File: config.mk
export PLATFORM = asap7
export DESIGN_NAME = mips_decode_alu
export DESIGN_NICKNAME = d
export VERILOG_FILES = /design/src/rtl/mips_decode_alu_pkg.sv /design/src/rtl/mips_alu_core.sv /design/src/rtl/mips_decode_alu.sv
export SDC_FILE = /design/constraint.sdc
export NUM_CORES = 1
export LEC_CHECK = 0
export ABC_AREA = 1
export BUFFER_PORTS_ARGS = -buffer_cell BUFx2_ASAP7_75t_R
export CORE_MARGIN = 0.5
export CORE_UTILIZATION = 25
export CORNER = BC
export DETAILED_ROUTE_END_ITERATION = 10
export GPL_TIMING_DRIVEN = 0
export SETUP_SLACK_MARGIN = 2.0
export SYNTH_ARGS = -nofsm -noshare
export SYNTH_HDL_FRONTEND = slang
export SYNTH_SLANG_ARGS = --single-unit
export TNS_END_PERCENT = 1
File: constraint.sdc
# times in ps, capacitances in fF
create_clock -name clk -period 1063 [get_ports clk]
set_input_delay 53.15 -clock clk [delete_from_list [all_inputs] [get_ports clk]]
set_output_delay 53.15 -clock clk [all_outputs]
set_load 0.5 [all_outputs]
File: src/rtl/mips_decode_alu_pkg.sv
// Shared constants and control bundle for the MIPS decode/execute slice.
package mips_decode_alu_pkg;

  localparam int unsigned DATA_W   = 32;
  localparam int unsigned OP_W     = 6;
  localparam int unsigned FUNCT_W  = 6;
  localparam int unsigned IMM_W    = 16;
  localparam int unsigned ALUCTL_W = 4;
  localparam int unsigned ALUOP_W  = 2;

  localparam logic [OP_W-1:0] OP_RTYPE = 6'b000000;
  localparam logic [OP_W-1:0] OP_LW    = 6'b100011;
  localparam logic [OP_W-1:0] OP_SW    = 6'b101011;
  localparam logic [OP_W-1:0] OP_BEQ   = 6'b000100;
  localparam logic [OP_W-1:0] OP_ADDI  = 6'b001000;

  localparam logic [FUNCT_W-1:0] F_ADD = 6'b100000;
  localparam logic [FUNCT_W-1:0] F_SUB = 6'b100010;
  localparam logic [FUNCT_W-1:0] F_AND = 6'b100100;
  localparam logic [FUNCT_W-1:0] F_OR  = 6'b100101;
  localparam logic [FUNCT_W-1:0] F_SLT = 6'b101010;
  localparam logic [FUNCT_W-1:0] F_NOR = 6'b100111;

  localparam logic [ALUCTL_W-1:0] ALU_AND = 4'b0000;
  localparam logic [ALUCTL_W-1:0] ALU_OR  = 4'b0001;
  localparam logic [ALUCTL_W-1:0] ALU_ADD = 4'b0010;
  localparam logic [ALUCTL_W-1:0] ALU_SUB = 4'b0110;
  localparam logic [ALUCTL_W-1:0] ALU_SLT = 4'b0111;
  localparam logic [ALUCTL_W-1:0] ALU_NOR = 4'b1100;

  localparam logic [ALUOP_W-1:0] ALUOP_ADD   = 2'b00;
  localparam logic [ALUOP_W-1:0] ALUOP_SUB   = 2'b01;
  localparam logic [ALUOP_W-1:0] ALUOP_FUNCT = 2'b10;

  typedef struct packed {
    logic               regdst;
    logic               alusrc;
    logic               memtoreg;
    logic               regwrite;
    logic               memread;
    logic               memwrite;
    logic               branch;
    logic [ALUOP_W-1:0] aluop;
  } ctrl_t;

endpackage

File: src/rtl/mips_alu_core.sv
// Purely combinational 32-bit ALU selected by a 4-bit operation code.
module mips_alu_core
  import mips_decode_alu_pkg::*;
(
  input  logic [ALUCTL_W-1:0] ctl,
  input  logic [DATA_W-1:0]   a,
  input  logic [DATA_W-1:0]   b,
  output logic [DATA_W-1:0]   out_c
);

  always_comb begin
    out_c = '0;
    unique case (ctl)
      ALU_AND: out_c = a & b;
      ALU_OR:  out_c = a | b;
      ALU_ADD: out_c = a + b;
      ALU_SUB: out_c = a - b;
      ALU_SLT: out_c = ($signed(a) < $signed(b)) ? DATA_W'(1) : '0;
      ALU_NOR: out_c = ~(a | b);
      default: out_c = '0;
    endcase
  end

endmodule

File: src/rtl/mips_decode_alu.sv
// ID/EX slice: main control decode, ALU control decode and a registered ALU.
module mips_decode_alu
  import mips_decode_alu_pkg::*;
#(
  parameter int unsigned W = DATA_W
) (
  input  logic                clk,
  input  logic                reset,
  input  logic                in_valid,
  input  logic [OP_W-1:0]     opcode,
  input  logic [FUNCT_W-1:0]  funct,
  input  logic [IMM_W-1:0]    imm,
  input  logic [W-1:0]        a,
  input  logic [W-1:0]        b,
  output logic                regdst,
  output logic                branch,
  output logic                memread,
  output logic                memwrite,
  output logic                memtoreg,
  output logic [ALUOP_W-1:0]  aluop,
  output logic                regwrite,
  output logic                alusrc,
  output logic [ALUCTL_W-1:0] aluctl,
  output logic [W-1:0]        result,
  output logic                zero,
  output logic                out_valid
);

  ctrl_t       ctrl;
  logic [W-1:0] alu_b;
  logic [W-1:0] alu_out;
  logic [W-1:0] result_d, result_q;
  logic         zero_d, zero_q;
  logic         out_valid_d, out_valid_q;

  // Main decode; unknown opcodes fall through as a NOP with no side effects.
  always_comb begin
    ctrl = '0;
    unique case (opcode)
      OP_RTYPE: ctrl = '{regdst: 1'b1, regwrite: 1'b1, aluop: ALUOP_FUNCT, default: 1'b0};
      OP_LW:    ctrl = '{alusrc: 1'b1, memtoreg: 1'b1, regwrite: 1'b1, memread: 1'b1,
                         aluop: ALUOP_ADD, default: 1'b0};
      OP_SW:    ctrl = '{alusrc: 1'b1, memwrite: 1'b1, aluop: ALUOP_ADD, default: 1'b0};
      OP_BEQ:   ctrl = '{branch: 1'b1, aluop: ALUOP_SUB, default: 1'b0};
      OP_ADDI:  ctrl = '{alusrc: 1'b1, regwrite: 1'b1, aluop: ALUOP_ADD, default: 1'b0};
      default:  ctrl = '0;
    endcase
  end

  assign regdst   = ctrl.regdst;
  assign alusrc   = ctrl.alusrc;
  assign memtoreg = ctrl.memtoreg;
  assign regwrite = ctrl.regwrite;
  assign memread  = ctrl.memread;
  assign memwrite = ctrl.memwrite;
  assign branch   = ctrl.branch;
  assign aluop    = ctrl.aluop;

  // ALU control; unknown funct and aluop 11 default to add.
  always_comb begin
    aluctl = ALU_ADD;
    unique case (ctrl.aluop)
      ALUOP_ADD: aluctl = ALU_ADD;
      ALUOP_SUB: aluctl = ALU_SUB;
      ALUOP_FUNCT: begin
        unique case (funct)
          F_ADD:   aluctl = ALU_ADD;
          F_SUB:   aluctl = ALU_SUB;
          F_AND:   aluctl = ALU_AND;
          F_OR:    aluctl = ALU_OR;
          F_SLT:   aluctl = ALU_SLT;
          F_NOR:   aluctl = ALU_NOR;
          default: aluctl = ALU_ADD;
        endcase
      end
      default:   aluctl = ALU_ADD;
    endcase
  end

  assign alu_b = ctrl.alusrc ? {{(W-IMM_W){imm[IMM_W-1]}}, imm} : b;

  mips_alu_core u_alu (
    .ctl   (aluctl),
    .a     (a),
    .b     (alu_b),
    .out_c (alu_out)
  );

  // Result and zero track the ALU every cycle; consumers qualify with out_valid.
  always_comb begin
    result_d    = alu_out;
    zero_d      = (alu_out == '0);
    out_valid_d = in_valid;
  end

  always_ff @(posedge clk) begin
    if (reset) begin
      result_q    <= '0;
      zero_q      <= 1'b0;
      out_valid_q <= 1'b0;
    end else begin
      result_q    <= result_d;
      zero_q      <= zero_d;
      out_valid_q <= out_valid_d;
    end
  end

  assign result    = result_q;
  assign zero      = zero_q;
  assign out_valid = out_valid_q;

endmodule

Yosys cells after proc, flatten, opt, wreduce, memory -nomap -nowiden --
Cells that the tools add are included.
Word-level totals: bits in registers 34, bits of input ports 95, output and inout bits 47, logic and storage cells 34
Cells by class: $add $sub $neg 2, magnitude comparators 1, eq/ne operators 16, multiplexer cells 6, bitwise operators 3, reductions and logical operators 3
Operators with widths (number):
- 32-bit one-hot mux with 6 select lines | 1
- 9-bit one-hot mux with 5 select lines | 1
- 6-bit equality test, second input constant | 7
- 32-bit adder | 1
- 32-bit AND | 1
- 32-bit logical NOT | 1
- 32-bit < comparator | 1
- 32-bit 2-to-1 mux | 1
- 32-bit NOT | 1
- 32-bit bitwise OR | 1
- 32-bit subtractor | 1
- 4-bit one-hot mux with 5 select lines | 1
- 4-bit by 3-bit equality test with 1-bit output, second input constant | 2
- 4-bit one-hot mux with 2 select lines | 1
- 6-bit by 3-bit equality test with 1-bit output, second input constant | 1
- 6-bit by 4-bit equality test with 1-bit output, second input constant | 1
- 6-bit logical NOT | 1
- 4-bit by 1-bit equality test with 1-bit output, second input constant | 1
- 4-bit by 2-bit equality test with 1-bit output, second input constant | 1
- 4-bit equality test, second input constant | 1
- 4-bit logical NOT | 1
- 2-bit by 1-bit equality test with 1-bit output, second input constant | 1
- 2-bit equality test, second input constant | 1
- 1-bit 2-to-1 mux | 1

Longest topological paths before layout --
Gate-level depths: netlist of the first run.
depth after elaboration 7, gate-level depth with buffers 30, mapped depth without buffers 30

Hierarchy --
Synthesis of the first run repeated with hierarchy kept, for this count alone.
Unflattened totals: cells, all modules 1312, area total of the unflattened synthesis 131.672 sq um
By module, submodules not included:
- mips_alu_core | instances 1, cells an instance 1012, area an instance 97.905 sq um, seq. area each 0.000 sq um
- mips_decode_alu | instances 1, cells an instance 300, area an instance 33.767 sq um, seq. area each 9.914 sq um

Least setup slack after synthesis of the first run --
Ideal clock, no wire load.
kind input -> register, start in opcode[4], end reg zero_q (netlist: zero), library setup time 11.5 ps, data arrival time 474.4 ps, data required time 1051.5 ps, setup slack 577.0 ps, cell stages on the path 28, path buffers 2, path through NOR2x1 NAND3x1 BUFx4f BUFx3 NAND3x1 NAND3x1 NAND2x1 NAND2x1 NOR2x1 NAND2x1 NOR2x1 OAI21x1 OAI21x1 AOI21x1 MAJx2 FAx1 INVx1 NAND3x1 OAI22x1 NOR3x1 NAND2x1 NOR2x1 NAND3x1 NOR2x1 NAND3x1 NOR2x1 NAND3x1 NOR3x1
On the way: longest elaborated chain between the ends 7, elaborated cells between the ends (all ways) 25, classes of those cells add/sub (2); order compare (1); eq/ne (11); mux (5); bitwise (3); reduce/logical (3)
Ends and longest elaborated chain:
- from (decl) | RTL line mips_decode_alu.sv:10 | input logic [OP_W-1:0] opcode,
- 6-bit by 4-bit equality test with 1-bit output (tied with other cells) | RTL line mips_decode_alu.sv:39 | unique case (opcode)
- 9-bit one-hot mux with 5 select lines * | RTL line mips_decode_alu.sv:39
- 32-bit 2-to-1 mux (tied with other cells) | RTL line mips_decode_alu.sv:80 | assign alu_b = ctrl.alusrc ? {{(W-IMM_W){imm[IMM_W-1]}}, imm} : b;
- 32-bit < comparator (tied with other cells) | RTL line mips_alu_core.sv:18 | ALU_SLT: out_c = ($signed(a) < $signed(b)) ? DATA_W'(1) : '0;
- 1-bit 2-to-1 mux (tied with other cells) | RTL line mips_alu_core.sv:18
- 32-bit one-hot mux with 6 select lines * | RTL line mips_alu_core.sv:13 | unique case (ctl)
- 32-bit logical NOT * | RTL line mips_decode_alu.sv:92 | zero_d = (alu_out == '0);
- to (signal assigned) | RTL line mips_decode_alu.sv:103 | zero_q <= zero_d;
- to (decl) | RTL line mips_decode_alu.sv:33 | logic zero_d, zero_q;
Mark *: on every way between the ends. The rest lies on a longest branch, timed or not. A chain may end at the register's enable or synchronous reset.

Worst setup path after layout of the first run --
start in opcode[2], end reg zero_q (netlist: zero)
The elaborated chain is that of the path after synthesis.

==> flow_metrics.py, run 1 <==
metrics = {
    "pwr": {
        "power_density_mw_per_mm2": 2030,
        "leakage_nw": 98.4,
        "ir_drop_mv": 0.536,
    },
    "timing": {
        "fin_crit_ps": 553,
        "finalMaxSlewViolations": 0,
        "worst_pin_slew_ps": 82.8,
        "finalHoldViolCount": 0,
        "max_freq_mhz": 1810,
        "grt_setup_unrepaired": "no",
        "setup_viol": 0,
        "timing.setup.tns_ps": 0,
        "slew_headroom": 0.741,
        "finalCritPeriodShare": 0.520,
    },
    "drt": {
        "drt-total-wl_mm": 4.57,
        "ant_nets": 0,
        "route.m3.wl_mm": 2.19,
        "m2Wirelength_mm": 1.84,
        "via_per_inst": 7.20,
        "remaining_drc_errors": 0,
        "first_iter_violations": 186,
        "wl_per_cell_um": 2.49,
        "wl_m4_um": 435,
        "drtPass1Iterations": 3,
        "via_count": 13200,
    },
    "finish": {
        "final_cell_mix": "270 x INVx1, 250 x NOR2x1, 235 x NAND2x1",
        "final_area_um2": 164,
        "drive_above_1_share": 0.184,
        "diodes": 0,
        "nets": 1749,
        "fin_util": 0.282,
        "synthToLayoutAreaGrowth_pct": 11.1,
        "final_common_cell": "INVx1",
    },
    "synthesis": {
        "ys_seq_elements": 34,
        "async_reset_ff_frac": 0,
        "yosysSeqAreaShare": 0.0670,
        "synth.distinct_cells": 33,
        "synthesis.nets": 1604,
        "ys_warn_count": 1,
        "synth_ff_type": "DFFHQNx1",
        "synth_cells": 1506,
        "netlist_area_um2": 148,
        "avgSynthCellArea_um2": 0.0983,
    },
    "clocking": {
        "cts_buffer_depth": 2,
        "ctsResizeCount": 0,
        "path_clk_slew_ps": 11,
        "cts_inserted_buffers": 5,
        "cts_tree": "built",
        "cts_max_level": 2,
        "post-cts-setup-buffers": 0,
        "hold_buffers": 0,
        "cts-root-buf": "BUFx8",
        "clock_sink_count": 34,
    },
    "floorplan": {
        "core_area_um2": 583,
        "die_y_um": 25.3,
        "chipWidth_um": 25.3,
        "ios": 142,
        "start_util": 0.254,
        "die_area_um2": 642,
        "std_cell_rows": 89,
    },
    "critical_path": {
        "critical_path.top_delay_family": "simple AND/OR/NAND/NOR gates",
        "cp-startpoint": "opcode[2]",
        "cp-end-kind": "register",
        "cp_max_fo": 10,
        "path_depth": 30,
        "startpoint_type": "primary input",
        "cp_common_cell": "NOR2x1",
        "critPathBufInv": 5,
        "slowest_delay_ps": 27,
        "cp_slowest_cell": "NOR2x2",
        "crit_end": "zero",
        "cp.arrival_ps": 587,
        "required_ps": 1097,
        "critical_path_class": "in -> reg",
    },
    "grt": {
        "grt_max_degree": 13,
        "grt_pass1_vias": 12000,
        "grt_use_total": 0.0853,
        "overflow": 0,
        "grt_first_pass_wirelength_mm": 6.75,
    },
    "placed_design": {
        "place_area_um2": 163,
        "dp_hpwl_mm": 4.17,
        "port_buffers": 138,
        "place_congestion": 0.629,
    },
    "outcome": {
        "status": "completed",
    },
    "min_path": {
        "min_path_type": "in -> reg",
    },
    "run": {
        "maxCapViolations": 0,
    },
}
==> cell usage after synthesis (2+ instances only) <==
library cell	instances	area share
AO32x1	8	0.0063
OR2x2	7	0.0041
AND3x1	13	0.0077
BUFx6f	6	0.0059
AOI21x1	222	0.17
OR3x1	2	0.0012
BUFx3	6	0.0035
BUFx4f	6	0.0047
OAI22x1	3	0.0030
OAI21x1	190	0.15
XOR2x2	13	0.014
OA21x2	25	0.017
BUFx2	17	0.0084
INVx1	270	0.080
INVx2	3	0.0012
NOR3x1	29	0.031
NAND3x1	35	0.038
FAx1	3	0.0041
NAND2x1	235	0.14
AOI221x1	3	0.0041
NOR2x2	10	0.0098
AOI22x1	2	0.0020
AND2x2	48	0.028
MAJx2	9	0.0080
AO21x1	43	0.025
NOR2x1	250	0.15
DFFHQNx1	34	0.067
AO221x1	4	0.0039
NAND2x2	6	0.0059
==> how the worst min path moves through the flow <==
stage | from | endpoint | slack, ps | depth (start not counted)
after floorplan | in_valid | out_valid | 55 | 1
final | in_valid | out_valid | 28 | 2
after detailed placement | in_valid | out_valid | 67 | 2
after global routing | in_valid | out_valid | 26 | 2
after global placement | in_valid | out_valid | 68 | 2
after CTS | in_valid | out_valid | 27 | 2
==> report_power, final <==
part	internal, W	switching (W)	total (W)
Clock	0.0000230	0.0000194	0.0000423
Combinational	0.0000796	0.000153	0.000233
Sequential	0.0000562	0.00000166	0.0000579
==> registers in the layout, summed over array words and instances, names as in the netlist <==
name,flops
out_valid,1
result,32
zero,1
==> kinds of logic (layout without fill, tap and decap cells) <==
logic type / Yosys count / after routing / share of synthesized area
flip-flops: 34 / 34 / 0.0670
AO/OA/AOI/OAI: 501 / 501 / 0.388
AND/OR/NAND/NOR: 637 / 637 / 0.415
adder cells (fa/ha/maj): 12 / 12 / 0.0121
buffers and inverters: 309 / 455 / 0.105
XOR/XNOR: 13 / 13 / 0.0141
==> area by class of cell <==
type / count / area (µm²)
buffer: 36 / 3.51
inverter: 273 / 12.0
sequential: 34 / 9.91
multi-input combinational: 1163 / 123
clock inverter: 3 / 0.248
clock buffer: 5 / 0.875
timing repair buffer: 138 / 10.1
fill: 2762 / 418
tap: 178 / 5.19
==> through the flow <==
stage          setup slack, ps  power [W]  hold slack, ps  cells
3_5_place_dp               467   0.000292            67.1   1822
4_1_cts                    514   0.000334            27.3   1830
6_report                   510   0.000333            28.4   1830
2_1_floorplan              577   0.000247            55.3   1506
5_1_grt                    485   0.000347            26.2   1830
3_3_place_gp               469   0.000290            67.5   1822
==> metal layers <==
layer,track usage,share of wire,up-vias
M6,0,0,0
M2,0.210,0.40,7180
M3,0.172,0.48,771
M7,0,0,-
M1,-,-,5122
M5,0.0135,0.021,4
M4,0.0154,0.095,94
Note: power is estimated with default switching activity, not from simulation.
==> inputs of run 2 (changes only) <==
==> constraint.sdc (replaced) <==
# times in ps, capacitances in fF
create_clock -name clk -period 520 [get_ports clk]
set_input_delay 26 -clock clk [delete_from_list [all_inputs] [get_ports clk]]
set_output_delay 26 -clock clk [all_outputs]
set_load 0.5 [all_outputs]
==> flow_metrics.py, run 2 (synthesis gave the netlist of run 1 again) <==
metrics = {
    "pwr": {
        "comb_power_share": 0.701,
        "clockPowerShare": 0.126,
        "total_power_w": 0.000686,
        "leakage_nw": 101,
        "switching_share": 0.521,
        "power_density_mw_per_mm2": 4110,
        "p_sw_w": 0.000357,
        "power_frac_seq": 0.173,
        "internal_power_w": 0.000328,
        "ir_drop_mv": 1.10,
    },
    "timing": {
        "worst_pin_slew_ps": 83.2,
        "finalHoldViolCount": 0,
        "setup_viol": 0,
        "finalCritPeriodShare": 0.949,
        "setup_ws_ps": 26.6,
        "max_freq_mhz": 2030,
        "timing.setup.tns_ps": 0,
        "grt_setup_unrepaired": "no",
        "holdWs_ps": 13.3,
        "slew_headroom": 0.740,
        "finalMaxSlewViolations": 0,
        "fin_crit_ps": 493,
    },
    "placed_design": {
        "port_buffers": 138,
        "dp_hpwl_mm": 4.17,
        "place_congestion": 0.629,
        "pre_cts_ws_ps": -48.6,
    },
    "drt": {
        "wl_per_cell_um": 2.47,
        "remaining_drc_errors": 0,
        "drtPass1Iterations": 3,
        "first_iter_violations": 202,
        "ant_nets": 0,
        "via_per_inst": 7.19,
        "drt-total-wl_mm": 4.58,
        "via_count": 13300,
    },
    "clocking": {
        "cts-root-buf": "BUFx8",
        "clock_sink_count": 34,
        "cts_max_level": 2,
        "path_clk_slew_ps": 12,
        "cts_inserted_buffers": 5,
        "cts_buffer_depth": 2,
        "cts_tree": "built",
    },
    "critical_path": {
        "cp-end-kind": "register",
        "cp_slowest_cell": "MAJx2",
        "required_ps": 554,
        "cp_max_fo": 10,
        "startpoint_type": "primary input",
        "slowest_delay_ps": 23,
        "cp_common_cell": "NOR2x1",
        "cp.arrival_ps": 527,
        "critical_path_class": "in -> reg",
    },
    "outcome": {
        "status": "completed",
    },
    "min_path": {
        "min_path_type": "in -> reg",
    },
    "finish": {
        "diodes": 0,
        "n_fill_cell": 2768,
        "final_cell_mix": "270 x INVx1, 249 x NOR2x1, 233 x NAND2x1",
        "largest_register_ffs": 32,
        "synthToLayoutAreaGrowth_pct": 12.6,
        "nets": 1772,
        "drive_above_1_share": 0.197,
        "final_common_cell": "INVx1",
    },
    "grt": {
        "use_m2": 0.210,
        "grt_use_total": 0.0854,
        "use_m4": 0.0154,
        "top_usage_layer": "M2",
        "grt_pass1_vias": 12000,
        "overflow": 0,
        "use_m3": 0.173,
        "grt_max_degree": 13,
        "grt_first_pass_wirelength_mm": 6.76,
    },
    "floorplan": {
        "start_util": 0.254,
        "die_y_um": 25.3,
        "die_area_um2": 642,
        "core_area_um2": 583,
        "std_cell_rows": 89,
        "ios": 142,
        "chipWidth_um": 25.3,
    },
    "run": {
        "maxCapViolations": 0,
    },
}
run 2: changes by cell type in the layout (fill, tap and decap cells not counted), sizes merged:
cell  delta
BUF     +23
run 2: repair_timing:
item	4_1_cts	5_1_grt
endpoints found under the hold margin	0	1
pin swaps	1	7
hold buffers	0	1
resized for setup	0	4
setup endpoints to repair	1	1
setup buffers	4	18
run 2: path summary, 6_finish.rpt:
kind                  start   endpoint  slack, ps  cells past startpoint
hold / removal        reset  result[0]         13                      2
setup / recovery  opcode[3]       zero         27                     31
run 2: power groups by stage:
| stage | Clock, W | Combinational (W) | Sequential [W] |
|---|---|---|---|
| detailed placement | 0 | 0.000476 | 0.000121 |
| global placement | 0 | 0.000471 | 0.000121 |
| global route | 0.0000920 | 0.000505 | 0.000119 |
| CTS | 0.0000889 | 0.000477 | 0.000118 |
| finish | 0.0000865 | 0.000481 | 0.000118 |
| floorplan | 0 | 0.000384 | 0.000121 |
run 2: routing by layer:
metal / part of all wire / vias to the layer above / wire [µm]
M1: - / 5168 / -
M2: 0.40 / 7218 / 1840
M3: 0.48 / 844 / 2200
M4: 0.097 / 96 / 446
M5: 0.022 / 4 / 100
M6: 0 / 0 / 0
M7: 0 / - / 0
run 2: critical path: cells and delay by family:
| family | cells | cell delay (ps) |
|---|---|---|
| adders and majority gates | 2 | 43 |
| buffers and inverters | 6 | 87 |
| AOI/OAI and AO/OA | 6 | 92 |
| and+or+nand+nor | 17 | 255 |
run 2: stage by stage:
stage / std cells / util / cell area, µm²
floorplan: 1506 / - / 148
CTS: 1834 / 0.283 / 165
global placement: 1822 / 0.280 / 163
detailed placement: 1822 / 0.280 / 163
finish: 1853 / 0.286 / 167
global route: 1853 / 0.286 / 167
run 2: area by class of cell:
| cell class | instances | area [µm²] | area share |
|---|---|---|---|
| plain buffers | 36 | 3.53 | 0.0212 |
| clock buffers | 5 | 0.875 | 0.00525 |
| clock inverters | 3 | 0.248 | 0.00149 |
| inverters | 273 | 12.0 | 0.0719 |
| multi-input cells | 1163 | 123 | 0.737 |
| flip-flops and latches | 34 | 9.91 | 0.0595 |
| well taps | 178 | 5.19 | 0.0311 |
| repair buffers | 161 | 12.1 | 0.0727 |
==> inputs of run 3 (changes only) <==
--- a/config.mk
+++ b/config.mk
@@ -7,7 +7,7 @@
 export LEC_CHECK = 0
 export ABC_AREA = 1
 export BUFFER_PORTS_ARGS = -buffer_cell BUFx2_ASAP7_75t_R
-export CORE_MARGIN = 0.5
+export CORE_MARGIN = 1.5
 export CORE_UTILIZATION = 25
 export CORNER = BC
 export DETAILED_ROUTE_END_ITERATION = 10
==> flow_metrics.py, run 3 (synthesis gave the netlist of run 1 again) <==
metrics = {
    "drt": {
        "ant_nets": 0,
        "remaining_drc_errors": 0,
        "m2Wirelength_mm": 1.82,
        "first_iter_violations": 149,
        "drt-total-wl_mm": 4.76,
        "wl_m4_um": 501,
        "route.m3.wl_mm": 2.29,
        "drtPass1Iterations": 4,
        "wl_per_cell_um": 2.58,
        "via_count": 13200,
        "via_per_inst": 7.13,
    },
    "floorplan": {
        "die_y_um": 27.3,
        "die_area_um2": 747,
        "ios": 142,
        "start_util": 0.254,
        "std_cell_rows": 89,
        "core_area_um2": 584,
        "chipWidth_um": 27.3,
    },
    "finish": {
        "multiInputGateArea_um2": 123,
        "seq_area_um2": 9.91,
        "final_cell_mix": "270 x INVx1, 249 x NOR2x1, 229 x NAND2x1",
        "largest_register_ffs": 32,
        "synthToLayoutAreaGrowth_pct": 12.5,
        "final_common_cell": "INVx1",
        "drive_above_1_share": 0.197,
        "n_fill_cell": 2765,
        "nets": 1769,
        "fin_util": 0.285,
        "diodes": 0,
        "final_area_um2": 167,
    },
    "pwr": {
        "leakage_nw": 101,
        "clockPowerShare": 0.123,
        "total_power_w": 0.000682,
        "comb_power_share": 0.704,
        "power_density_mw_per_mm2": 4100,
        "ir_drop_mv": 1.41,
        "internal_power_w": 0.000331,
        "p_sw_w": 0.000352,
        "switching_share": 0.515,
        "power_frac_seq": 0.173,
    },
    "critical_path": {
        "cp_max_fo": 10,
        "cp-end-kind": "register",
        "cp-startpoint": "opcode[5]",
        "crit_end": "zero",
        "cp.arrival_ps": 524,
        "required_ps": 553,
        "cp_slowest_cell": "BUFx4f",
        "startpoint_type": "primary input",
        "slowest_delay_ps": 29,
        "critical_path_class": "in -> reg",
    },
    "timing": {
        "holdWs_ps": 2.38,
        "setup_viol": 0,
        "finalMaxSlewViolations": 0,
        "grt_setup_unrepaired": "no",
        "finalCritPeriodShare": 0.943,
        "slew_headroom": 0.734,
        "finalHoldViolCount": 0,
        "fin_crit_ps": 490,
        "timing.setup.tns_ps": 0,
        "max_freq_mhz": 2040,
        "worst_pin_slew_ps": 85.3,
    },
    "grt": {
        "overflow": 0,
        "grt_pass1_vias": 11900,
        "grt_first_pass_wirelength_mm": 6.99,
        "grt_use_total": 0.0764,
        "grt_max_degree": 11,
    },
    "clocking": {
        "cts_max_level": 2,
        "cts_buffer_depth": 2,
        "cts_tree": "built",
        "path_clk_slew_ps": 10,
        "cts-root-buf": "BUFx8",
        "clock_sink_count": 34,
        "cts_inserted_buffers": 5,
    },
    "placed_design": {
        "place_area_um2": 163,
        "dp_hpwl_mm": 4.30,
        "place_congestion": 0.651,
        "port_buffers": 138,
    },
    "run": {
        "maxCapViolations": 0,
    },
    "min_path": {
        "min_path_type": "in -> reg",
    },
    "outcome": {
        "status": "completed",
    },
}
run 3: power by group through the flow:
stage,registers [W],clock network [W],logic [W]
floorplan,0.000121,0,0.000384
global placement,0.000121,0,0.000471
detailed placement,0.000121,0,0.000475
CTS,0.000118,0.0000868,0.000476
global route,0.000119,0.0000905,0.000504
finish,0.000118,0.0000837,0.000480
run 3: layout make-up:
| type | count | share of cell area |
|---|---|---|
| Sequential cell | 34 | 0.0595 |
| Buffer | 36 | 0.0215 |
| Timing Repair Buffer | 158 | 0.0709 |
| Clock inverter | 1 | 0.000438 |
| Tap cell | 178 | 0.0312 |
| Inverter | 273 | 0.0719 |
| Clock buffer | 6 | 0.00595 |
| Multi-Input combinational cell | 1163 | 0.739 |
run 3: critical path, delay by kind of cell:
kind	cells	cell delay (ps)
AO/OA/AOI/OAI	6	88
adder cells (fa/ha/maj)	2	43
buffers and inverters	4	86
AND/OR/NAND/NOR	18	269
run 3: stage by stage:
step / worst slack [ps] / instances
final: 29.8 / 1849
after global routing: 3.70 / 1849
after CTS: 3.59 / 1834
after detailed placement: -54.6 / 1822
after global placement: -50.8 / 1822
after floorplan: 61.2 / 1506
run 3: how the worst min path moves through the flow:
stage	start	end	depth (start not counted)
2_1_floorplan	in_valid	out_valid	1
3_3_place_gp	in_valid	out_valid	2
3_5_place_dp	in_valid	out_valid	2
4_1_cts	in_valid	out_valid	2
5_1_grt	in_valid	out_valid	2
6_report	in_valid	out_valid	2
run 3: what timing repair did:
action	4_1_cts	5_1_grt
endpoints found under the setup margin	1	1
setup buffers	5	15
resized for setup	1	9
pin swaps	2	8
hold endpoints to repair	0	0
hold buffers	0	0
run 3: routing by layer:
metal	up-vias	global-route usage
M4	115	0.0200
M7	-	0
M2	7129	0.179
M3	784	0.154
M5	2	0.0172
M6	0	0
M1	5161	-
